## src/rtl/lockable_reg_bank.sv

```systemverilog
// -----------------------------------------------------------------------------
// lockable_reg_bank
//
// A small bank of DEPTH registers, WIDTH bits each, with one sticky lock bit
// per register. A register accepts writes until its lock bit is set. After
// that, only a synchronous reset returns the register to an unlocked state.
//
// Writes that cannot land are rejected and recorded as violations. A write is
// rejected when:
//   - the target register is locked,
//   - the target is being locked in the same cycle, or
//   - the address is outside the bank.
// Each violation produces a one-cycle pulse and updates a sticky flag, the
// offending address and a saturating 8-bit count.
//
// Reads are registered. rd_data shows the selected register one cycle after
// rd_addr is presented. If a write to that register is accepted at the same
// edge, rd_data shows the newly written value.
// -----------------------------------------------------------------------------
module lockable_reg_bank #(
  parameter int               WIDTH     = 8,
  parameter int               DEPTH     = 4,
  parameter logic [WIDTH-1:0] RESET_VAL = '0,
  localparam int              AW        = (DEPTH <= 2) ? 1 : $clog2(DEPTH)
) (
  input  logic             clk,
  input  logic             rst_n,
  input  logic             wr_en,
  input  logic [AW-1:0]    wr_addr,
  input  logic [WIDTH-1:0] wr_data,
  input  logic [DEPTH-1:0] lock_req,
  input  logic             lock_all,
  input  logic [AW-1:0]    rd_addr,
  output logic [WIDTH-1:0] rd_data,
  output logic [DEPTH-1:0] lock_status,
  output logic             viol,
  output logic             viol_sticky,
  output logic [AW-1:0]    viol_addr,
  output logic [7:0]       viol_count
);

  // ---------------------------------------------------------------------------
  // State
  // ---------------------------------------------------------------------------
  logic [WIDTH-1:0] r_mem [DEPTH];
  logic [DEPTH-1:0] r_lock;
  logic [WIDTH-1:0] r_rd_data;
  logic             r_viol;
  logic             r_viol_sticky;
  logic [AW-1:0]    r_viol_addr;
  logic [7:0]       r_viol_count;

  // ---------------------------------------------------------------------------
  // Combinational decode
  // ---------------------------------------------------------------------------
  logic             w_wr_in_range;  // wr_addr names a real register
  logic             w_wr_blocked;   // target locked now or being locked this edge
  logic             w_accept;       // write lands this edge
  logic             w_reject;       // write requested but refused
  logic [WIDTH-1:0] w_rd_word;      // current contents at rd_addr (0 if out of range)
  logic [WIDTH-1:0] w_rd_next;      // value rd_data takes at the next edge
  logic [DEPTH-1:0] w_lock_next;    // lock bits after this edge

  // Address decode for both ports. Comparing against each index avoids
  // out-of-range vector indexing when DEPTH is not a power of two.
  always_comb begin
    // NOTE: every output of this block is given a default first, so no path
    // leaves a signal unassigned and no latch is inferred.
    w_wr_in_range = 1'b0;
    w_wr_blocked  = lock_all;
    w_rd_word     = '0;
    for (int i = 0; i < DEPTH; i++) begin
      if (wr_addr == AW'(i)) begin
        w_wr_in_range = 1'b1;
        w_wr_blocked  = w_wr_blocked | r_lock[i] | lock_req[i];
      end
      if (rd_addr == AW'(i)) begin
        w_rd_word = r_mem[i];
      end
    end
  end

  // Write acceptance. A lock request in the same cycle wins over the write.
  assign w_accept = wr_en & w_wr_in_range & ~w_wr_blocked;
  assign w_reject = wr_en & ~w_accept;

  // Read data as it will look after this edge. An accepted write to the
  // register being read is forwarded into rd_data.
  assign w_rd_next = (w_accept && (rd_addr == wr_addr)) ? wr_data : w_rd_word;

  // Lock bits only accumulate. Nothing but reset clears them.
  assign w_lock_next = r_lock | lock_req | {DEPTH{lock_all}};

  // ---------------------------------------------------------------------------
  // Sequential logic
  // ---------------------------------------------------------------------------

  // Register storage: reset to RESET_VAL, otherwise take accepted writes.
  always_ff @(posedge clk) begin
    if (!rst_n) begin
      // NOTE: the storage is reset explicitly because every register must
      // read back RESET_VAL after reset. This keeps it in flops rather than
      // letting it map onto a RAM macro.
      for (int i = 0; i < DEPTH; i++) begin
        r_mem[i] <= RESET_VAL;
      end
    end else begin
      for (int i = 0; i < DEPTH; i++) begin
        if (w_accept && (wr_addr == AW'(i))) begin
          // NOTE: state is updated with non-blocking assignments so every
          // flop samples pre-edge values, independent of statement order.
          r_mem[i] <= wr_data;
        end
      end
    end
  end

  // Sticky lock bits, cleared only by reset.
  always_ff @(posedge clk) begin
    if (!rst_n) begin
      r_lock <= '0;
    end else begin
      r_lock <= w_lock_next;
    end
  end

  // Registered read port with one cycle of latency.
  always_ff @(posedge clk) begin
    if (!rst_n) begin
      r_rd_data <= '0;
    end else begin
      r_rd_data <= w_rd_next;
    end
  end

  // Violation tracking: one-cycle pulse, sticky flag, last address and a
  // saturating count.
  always_ff @(posedge clk) begin
    if (!rst_n) begin
      r_viol        <= 1'b0;
      r_viol_sticky <= 1'b0;
      r_viol_addr   <= '0;
      r_viol_count  <= '0;
    end else begin
      r_viol <= w_reject;
      if (w_reject) begin
        r_viol_sticky <= 1'b1;
        r_viol_addr   <= wr_addr;
        if (r_viol_count != 8'hFF) begin
          r_viol_count <= r_viol_count + 8'd1;
        end
      end
    end
  end

  // ---------------------------------------------------------------------------
  // Outputs
  // ---------------------------------------------------------------------------
  assign rd_data     = r_rd_data;
  assign lock_status = r_lock;
  assign viol        = r_viol;
  assign viol_sticky = r_viol_sticky;
  assign viol_addr   = r_viol_addr;
  assign viol_count  = r_viol_count;

endmodule

```

## config.mk

```make
export PLATFORM = asap7
export DESIGN_NAME = lockable_reg_bank
export DESIGN_NICKNAME = d
export VERILOG_FILES = /design/src/rtl/lockable_reg_bank.sv
export SDC_FILE = /design/constraint.sdc
export NUM_CORES = 1
export LEC_CHECK = 0
export ABC_CLOCK_PERIOD_IN_PS = 280
export BUFFER_PORTS_ARGS = -buffer_cell BUFx4_ASAP7_75t_R
export CAP_MARGIN = 0
export CORE_MARGIN = 2
export CORE_UTILIZATION = 42
export CORNER = TC
export DETAILED_ROUTE_END_ITERATION = 12
export SYNTH_ARGS = -nofsm -noshare
export SYNTH_HDL_FRONTEND = slang
export SYNTH_SLANG_ARGS = --single-unit
```

## constraint.sdc

```tcl
# times in ps, capacitances in fF
create_clock -name clk -period 280 [get_ports clk]
set_input_delay 28 -clock clk [delete_from_list [all_inputs] [get_ports clk]]
set_output_delay 28 -clock clk [all_outputs]
set_load 1 [all_outputs]
```

==> results.json, run 1 <==
{
  "clock_path_buffers": 2,
  "cts_tree": "done",
  "ir_drop_mv": 3.156,
  "drtIter0Drc": 83,
  "synth_nets": 336,
  "clockRootBuffer": "BUFx2",
  "critPathMaxFanout": 12,
  "portBuffers": 43,
  "htreeDepth": 2,
  "ys_types": 30,
  "required_ps": 328,
  "final.min_clock_period_ps": 265.0,
  "place_congestion": 0.5471,
  "core_um2": 91.85,
  "cp-end-kind": "flop",
  "pwr_density_cell_nw_per_um2": 9966,
  "vias": 2810,
  "fin_area_um2": 46.58,
  "finalNetCount": 376,
  "slew_headroom_pct": 67.63,
  "dr_wl_m4_um": 48,
  "max_cap_violations": 0,
  "hold_violations": 0,
  "ant_nets": 0,
  "worst_pin_slew_ps": 103.6,
  "rsz0062_at_grt": "false",
  "cts.sinks": 56,
  "max_freq_mhz": 3774,
  "status": "finished, final reports clean",
  "wirelength_um": 758,
  "synth-seq-cells": 56,
  "startpoint_type": "flop",
  "area_growth_pct": 16.05,
  "p_leak_nw": 42.57,
  "fin_setup_tns_ps": 0,
  "grt_pass1_wl_mm": 1.221,
  "num_antenna_cells": 0,
  "ios": 44,
  "grt_max_degree": 58,
  "grt_pass1_vias": 2495,
  "wl_m3_um": 330,
  "crit_arrival_ps": 313,
  "setup.worst_path.class": "reg2reg",
  "clk_pin_slew_ps": 50,
  "drc_errors": 0,
  "clock_latency_ps": 60,
  "syn_area_um2": 40.14,
  "num_rows": 35,
  "floorplan.initialDensity_pct": 43.70,
  "finalCritPeriodShare_pct": 94.63,
  "die_area_um2": 189.8,
  "grt_usage_pct": 4.778,
  "drive_gt1_share_pct": 42.13,
  "yosys_warnings": 1,
  "dp_hpwl_um": 540.7,
  "viasPerCell": 6.596,
  "power.total_uw": 464.3,
  "drt-pass1-iter-count": 3,
  "synthCells": 316,
  "cts_setup_buffers": 0,
  "wl_per_cell_um": 1.779,
  "die_y_um": 13.78,
  "cts-buffers-inserted": 5,
  "syn_avg_cell_area_um2": 0.1270,
  "die_w_um": 13.78,
  "final_max_slew_viol_count": 0,
  "placed_cell_area_um2": 44.85,
  "drt-m2-wl_um": 345,
  "layout_commonest_cell": "NAND2x1",
  "grt-ovfl-total": 0,
  "finalSetupViolations": 0,
  "layout_common_cells": "NAND2x1, DFFHQNx1, OA211x2",
  "final_util_pct": 50.71,
  "synth-seq-area-share_pct": 40.68,
  "topRoutingLayerUsed": "M5",
  "hold_path.class": "in2reg",
  "clock-skew-final_ps": 6.755
}
[metal layers]
| layer | track usage, % | vias up |
|---|---|---|
| M1 | - | 1151 |
| M2 | 11.84 | 1509 |
| M3 | 8.407 | 119 |
| M4 | 1.333 | 31 |
| M5 | 1.804 | 0 |
| M6 | 0 | 0 |
| M7 | 0 | - |
[report_power, final]
group          internal (mW)  switching (mW)  leakage (nW)  total [mW]
logic                 0.0394          0.0331          28.8      0.0726
registers              0.244         0.00505          12.4       0.249
clock network         0.0687          0.0740          1.36       0.143
[cell type report]
type,count,area [um2]
sequential,56,16.33
clock buffer,7,1.006
timing repair buffer,57,5.584
tap,70,2.041
inverter,52,2.304
fill,497,45.27
multi-input combinational,184,19.32
[cells in the mapped netlist]
cell / instances / area [um2]
BUFx12f: 1 / 0.2624
BUFx2: 18 / 1.312
AND2x2: 5 / 0.4374
OR4x1: 3 / 0.3062
OR2x2: 1 / 0.08748
AND3x1: 5 / 0.4374
INVx1: 50 / 2.187
NOR3x1: 1 / 0.1604
AO32x1: 1 / 0.1166
AND4x1: 3 / 0.3062
AOI21x1: 3 / 0.3499
OR2x4: 1 / 0.1166
OR4x2: 3 / 0.3499
XNOR2x2: 2 / 0.3208
AO221x1: 8 / 1.166
NAND2x1: 59 / 5.161
OR3x1: 4 / 0.3499
BUFx6f: 3 / 0.4374
BUFx3: 2 / 0.1750
DFFHQNx1: 56 / 16.33
AND3x2: 5 / 0.5103
OA211x2: 53 / 6.182
NAND2x2: 1 / 0.1458
AO21x1: 10 / 0.8748
INVx2: 2 / 0.1166
AO211x2: 2 / 0.4666
AND5x1: 1 / 0.1166
OA21x2: 11 / 1.123
OR5x1: 1 / 0.1166
OAI21x1: 1 / 0.1166
[kinds of logic (layout without fill, tap and decap cells)]
kind of cell	count (synthesis)	after routing	synth area share (%)
AND/OR/NAND/NOR	93	93	21.43
AO/OA/AOI/OAI	89	89	25.90
buffers and inverters	76	116	11.19
flip-flops	56	56	40.68
XOR/XNOR	2	2	0.7991
[registers in the layout (all words and copies together), names as in the netlist]
| register | flops |
|---|---|
| r_mem | 32 |
| rd_data | 8 |
| viol_count | 8 |
| lock_status | 4 |
| viol_addr | 2 |
| viol | 1 |
| viol_sticky | 1 |
[critical path, stage by stage, from the launching register on]
cell	delay, ps
DFFHQNx1	70
AO211x2	35
AND5x1	72
AO221x1	46
OA211x2	27
[final timing paths]
kind	start	to	slack [ps]	depth (start not counted)
worst min-delay path	wr_addr[0]	viol_addr[0]	7	2
worst max register to register	lock_status[2]	rd_data[5]	15	4
worst max-delay path	lock_status[2]	rd_data[5]	15	4
worst min register to register	viol_sticky	viol_sticky	54	1
[through the flow]
step	std cells	setup WS, ps	hold WS, ps
5_1_grt	426	4.737	3.058
3_3_place_gp	409	11.33	54.39
3_5_place_dp	409	6.035	54.29
4_1_cts	418	14.76	1.452
2_1_floorplan	316	23.26	38.86
6_report	426	15.04	7.338
[repair_timing]
item	CTS	global route
hold endpoints to repair	4	17
hold buffers	2	8
gates resized for setup	0	0
Note: power is estimated with default switching activity, not from simulation.
==> run 2, diff against run 1 <==
--- a/config.mk
+++ b/config.mk
@@ -11,7 +11,9 @@
 export CORE_MARGIN = 2
 export CORE_UTILIZATION = 42
 export CORNER = TC
+export CTS_CLUSTER_SIZE = 10
 export DETAILED_ROUTE_END_ITERATION = 12
+export PLACE_DENSITY = 0.7
 export SYNTH_ARGS = -nofsm -noshare
 export SYNTH_HDL_FRONTEND = slang
 export SYNTH_SLANG_ARGS = --single-unit
==> results.json, run 2 (same netlist as run 1, synthesis figures left out) <==
{
  "status": "finished, final reports clean",
  "dr_wl_m4_um": 49,
  "p_leak_nw": 42.16,
  "seqCellArea_um2": 16.33,
  "slew_headroom_pct": 62.96,
  "wl_per_cell_um": 1.715,
  "clock_path_buffers": 2,
  "portBuffers": 43,
  "pwr_density_cell_nw_per_um2": 9361,
  "required_ps": 343,
  "die_w_um": 13.78,
  "clockRootBuffer": "BUFx2",
  "rsz0062_at_grt": "false",
  "final.min_clock_period_ps": 256.4,
  "drive_gt1_share_pct": 42.46,
  "cp-end-kind": "flop",
  "cts.sinks": 56,
  "worst_pin_slew_ps": 118.5,
  "crit_arrival_ps": 319,
  "grt-ovfl-total": 0,
  "die_area_um2": 189.8,
  "grt_usage_pct": 4.659,
  "drt-m2-wl_um": 314,
  "nFillCells": 494,
  "finalSetupViolations": 0,
  "hold_buffers": 2,
  "hold_violations": 0,
  "max_freq_mhz": 3900,
  "clk_pin_slew_ps": 51,
  "cts-resized-gates": 0,
  "vias": 2755,
  "fin_setup_tns_ps": 0,
  "layout_common_cells": "NAND2x1, DFFHQNx1, OA211x2",
  "cts-buffers-inserted": 5,
  "floorplan.initialDensity_pct": 43.70,
  "ios": 44,
  "setup.worst_path.class": "reg2reg",
  "finalNetCount": 377,
  "grt_max_degree": 58,
  "hold_path.class": "in2reg",
  "viasPerCell": 6.437,
  "wirelength_um": 734,
  "drtIter0Drc": 69,
  "area_growth_pct": 15.55,
  "num_rows": 35,
  "drt-pass1-iter-count": 4,
  "multi_input_area_um2": 19.32,
  "die_y_um": 13.78,
  "max_cap_violations": 0,
  "htreeDepth": 2,
  "power.total_uw": 434.1,
  "dp_hpwl_um": 536.8,
  "ir_drop_mv": 2.644,
  "grt_pass1_vias": 2461,
  "wl_m3_um": 332,
  "finalCritPeriodShare_pct": 91.58,
  "whs_ps": 7.469,
  "place_congestion": 0.5468,
  "critPathMaxFanout": 16,
  "cts_setup_buffers": 0,
  "num_antenna_cells": 0,
  "core_um2": 91.85,
  "final_max_slew_viol_count": 0,
  "clock-skew-final_ps": 7.136,
  "pre_cts_slack_ps": 18.97,
  "clock_latency_ps": 60,
  "cts_tree": "done",
  "layout_commonest_cell": "NAND2x1",
  "largest_reg_flops": 32,
  "top_register": "r_mem",
  "startpoint_type": "flop",
  "drc_errors": 0,
  "grt_pass1_wl_mm": 1.197,
  "ant_nets": 0,
  "setup_slack_ps": 23.57
}
==> run 2: cell count changes in the layout (fill, tap and decap cells not counted), sizes merged <==
cell | before | now
INV | 52 | 53
BUF | 64 | 65
==> run 2: per-stage QoR <==
stage               instances  area [um2]  utilization [%]
detailed placement        410       44.94            48.92
floorplan                 316       40.14                -
global route              428       46.38            50.49
CTS                       420       45.80            49.86
finish                    428       46.38            50.49
global placement          410       44.94            48.92
==> run 2: critical path, cell delays in order (launching register included) <==
cell      delay [ps]
DFFHQNx1          71
INVx1             16
OA211x2           32
OR5x1             51
BUFx6f            28
AO21x1            25
OA211x2           34
==> run 2: layer usage <==
layer  up-vias  global-route usage (%)  share of wire, %
M1        1154                       -                 -
M2        1456                   11.18                43
M3         111                   8.485                45
M4          34                   1.271               6.7
M5           0                   1.804               5.2
M6           0                       0                 0
M7           -                       0                 0
==> run 2: path summary, 6_finish.rpt <==
kind,from,to,slack (ps),cells after the start
max reg2reg,lock_status[2],viol_count[4],24,6
min,wr_addr[0],viol_addr[0],7,2
max,lock_status[2],viol_count[4],24,6
min reg2reg,viol_sticky,viol_sticky,53,1
==> run 2: power breakdown <==
group / total (mW) / leakage (nW) / switching [mW] / internal [mW]
clock: 0.112 / 0.793 / 0.0739 / 0.0384
combinational: 0.0727 / 28.9 / 0.0330 / 0.0397
sequential: 0.249 / 12.4 / 0.00511 / 0.244
total: 0.434 / 42.2 / 0.112 / 0.322
==> run 2: layout make-up <==
cell class / instances / share of cell area, %
Clock inverter: 1 / 0.1572
Clock buffer: 7 / 1.383
Timing Repair Buffer: 58 / 12.23
Multi-Input combinational cell: 184 / 41.65
Inverter: 52 / 4.967
Tap cell: 70 / 4.401
Sequential cell: 56 / 35.21
==> run 3, diff against run 2 <==
--- a/config.mk
+++ b/config.mk
@@ -6,7 +6,7 @@
 export NUM_CORES = 1
 export LEC_CHECK = 0
 export ABC_CLOCK_PERIOD_IN_PS = 280
-export BUFFER_PORTS_ARGS = -buffer_cell BUFx4_ASAP7_75t_R
+export BUFFER_PORTS_ARGS = -buffer_cell BUFx2_ASAP7_75t_R
 export CAP_MARGIN = 0
 export CORE_MARGIN = 2
 export CORE_UTILIZATION = 42
==> results.json, run 3 (same netlist as run 1, synthesis figures left out) <==
{
  "status": "finished, final reports clean",
  "layout_commonest_cell": "BUFx2",
  "dp_hpwl_um": 543.4,
  "area_growth_pct": 13.55,
  "startpoint_type": "flop",
  "die_y_um": 13.78,
  "drt-pass1-iter-count": 4,
  "cts_tree": "done",
  "max_freq_mhz": 3843,
  "crit_path_frequent_cell": "OA211x2",
  "setup.worst_path.class": "reg2reg",
  "drtIter0Drc": 78,
  "cp_cell_sequence": "INVx1 > OA211x2 > OR5x1 > BUFx6f > AO21x1 > OA211x2",
  "clk_pin_slew_ps": 55,
  "grt-ovfl-total": 0,
  "finalSetupViolations": 0,
  "ios": 44,
  "drc_errors": 0,
  "rsz0062_at_grt": "false",
  "p_leak_nw": 39.75,
  "final.min_clock_period_ps": 260.2,
  "cp-end-kind": "flop",
  "slowest_stage": "DFFHQNx1",
  "crit_arrival_ps": 324,
  "pwr_density_cell_nw_per_um2": 9384,
  "htreeDepth": 2,
  "layout_common_cells": "BUFx2, NAND2x1, DFFHQNx1",
  "clock-skew-final_ps": 7.847,
  "slew_headroom_pct": 76.08,
  "required_ps": 343,
  "cts.sinks": 56,
  "seqCellArea_um2": 16.33,
  "num_rows": 35,
  "core_um2": 91.85,
  "max_cap_violations": 0,
  "viasPerCell": 6.426,
  "hold_path.class": "in2reg",
  "drive_gt1_share_pct": 43.41,
  "worst_pin_slew_ps": 76.56,
  "clock_path_buffers": 2,
  "cts_setup_buffers": 0,
  "critPathMaxFanout": 16,
  "cts-buffers-inserted": 5,
  "clock_latency_ps": 63,
  "largest_reg_flops": 32,
  "placed_cell_area_um2": 43.86,
  "clockRootBuffer": "BUFx2",
  "grt_pass1_vias": 2525,
  "finalCritPeriodShare_pct": 92.93,
  "die_area_um2": 189.8,
  "wl_per_cell_um": 1.671,
  "fin_area_um2": 45.58,
  "nFillCells": 480,
  "crit_path_max_incr_delay_ps": 72,
  "grt_usage_pct": 4.570,
  "hold_violations": 0,
  "finalNetCount": 383,
  "die_w_um": 13.78,
  "place_congestion": 0.5485,
  "num_antenna_cells": 0,
  "vias": 2789,
  "wirelength_um": 725,
  "grt_max_degree": 37,
  "multi_input_area_um2": 19.32,
  "grt_pass1_wl_mm": 1.185,
  "ir_drop_mv": 2.711,
  "ant_nets": 0,
  "top_register": "r_mem",
  "floorplan.initialDensity_pct": 43.70,
  "final_max_slew_viol_count": 0,
  "fin_setup_tns_ps": 0,
  "portBuffers": 43
}
-- run 3: changes by cell type in the layout (fill, tap and decap cells not counted), moves of 2 or more --
cell / before / now
BUFx3: 3 / 5
INVx6: 0 / 2
BUFx2: 16 / 62
BUFx4: 43 / 0
-- run 3: critical path: cells and delay by family (launching register included) --
family	cells	cell delay, ps
buffers and inverters	2	43
AOI/OAI and AO/OA	3	92
and+or+nand+nor	1	51
DFF	1	72
-- run 3: stage by stage --
stage	utilization [%]	setup slack [ps]	std cells	hold WS [ps]	total power, mW
after CTS	49.22	20.36	429	1.622	0.4295
after global placement	47.75	19.23	412	53.17	0.3254
final	49.62	19.80	434	2.726	0.4277
after detailed placement	47.75	16.83	412	53.45	0.3258
after global routing	49.62	11.21	434	0.5377	0.4422
after floorplan	-	23.26	316	38.86	0.3101
-- run 3: per-layer routing --
layer	vias to the layer above	wire, um	GRT usage (%)
M6	0	0	0
M3	120	332	8.719
M7	-	0	0
M1	1166	-	-
M4	34	48	1.251
M2	1469	312	10.60
M5	0	31	1.657
-- run 3: timing repair --
item                      4_1_cts  5_1_grt
hold endpoints to repair       43        7
gates resized for setup         0        0
hold buffers                    9        5
-- run 3: report_power, final --
group	internal, mW	total (mW)	leakage, nW	switching, mW
clock	0.0265	0.110	0.776	0.0834
sequential	0.244	0.249	12.4	0.00506
combinational	0.0352	0.0685	26.6	0.0333
-- run 3: worst paths after layout --
| path | start | to | slack, ps | cells past startpoint |
|---|---|---|---|---|
| max | lock_status[2] | viol_count[4] | 20 | 6 |
| min | lock_req[2] | lock_status[2] | 3 | 4 |
| max reg2reg | lock_status[2] | viol_count[4] | 20 | 6 |
| min reg2reg | viol_sticky | viol_sticky | 51 | 1 |
-- run 3: layout make-up --
type | count | share of cell area (%)
Timing Repair Buffer | 64 | 10.72
Sequential cell | 56 | 35.83
Multi-Input combinational cell | 184 | 42.39
Clock inverter | 3 | 0.7358
Tap cell | 70 | 4.479
Inverter | 52 | 5.054
Clock buffer | 5 | 0.7997
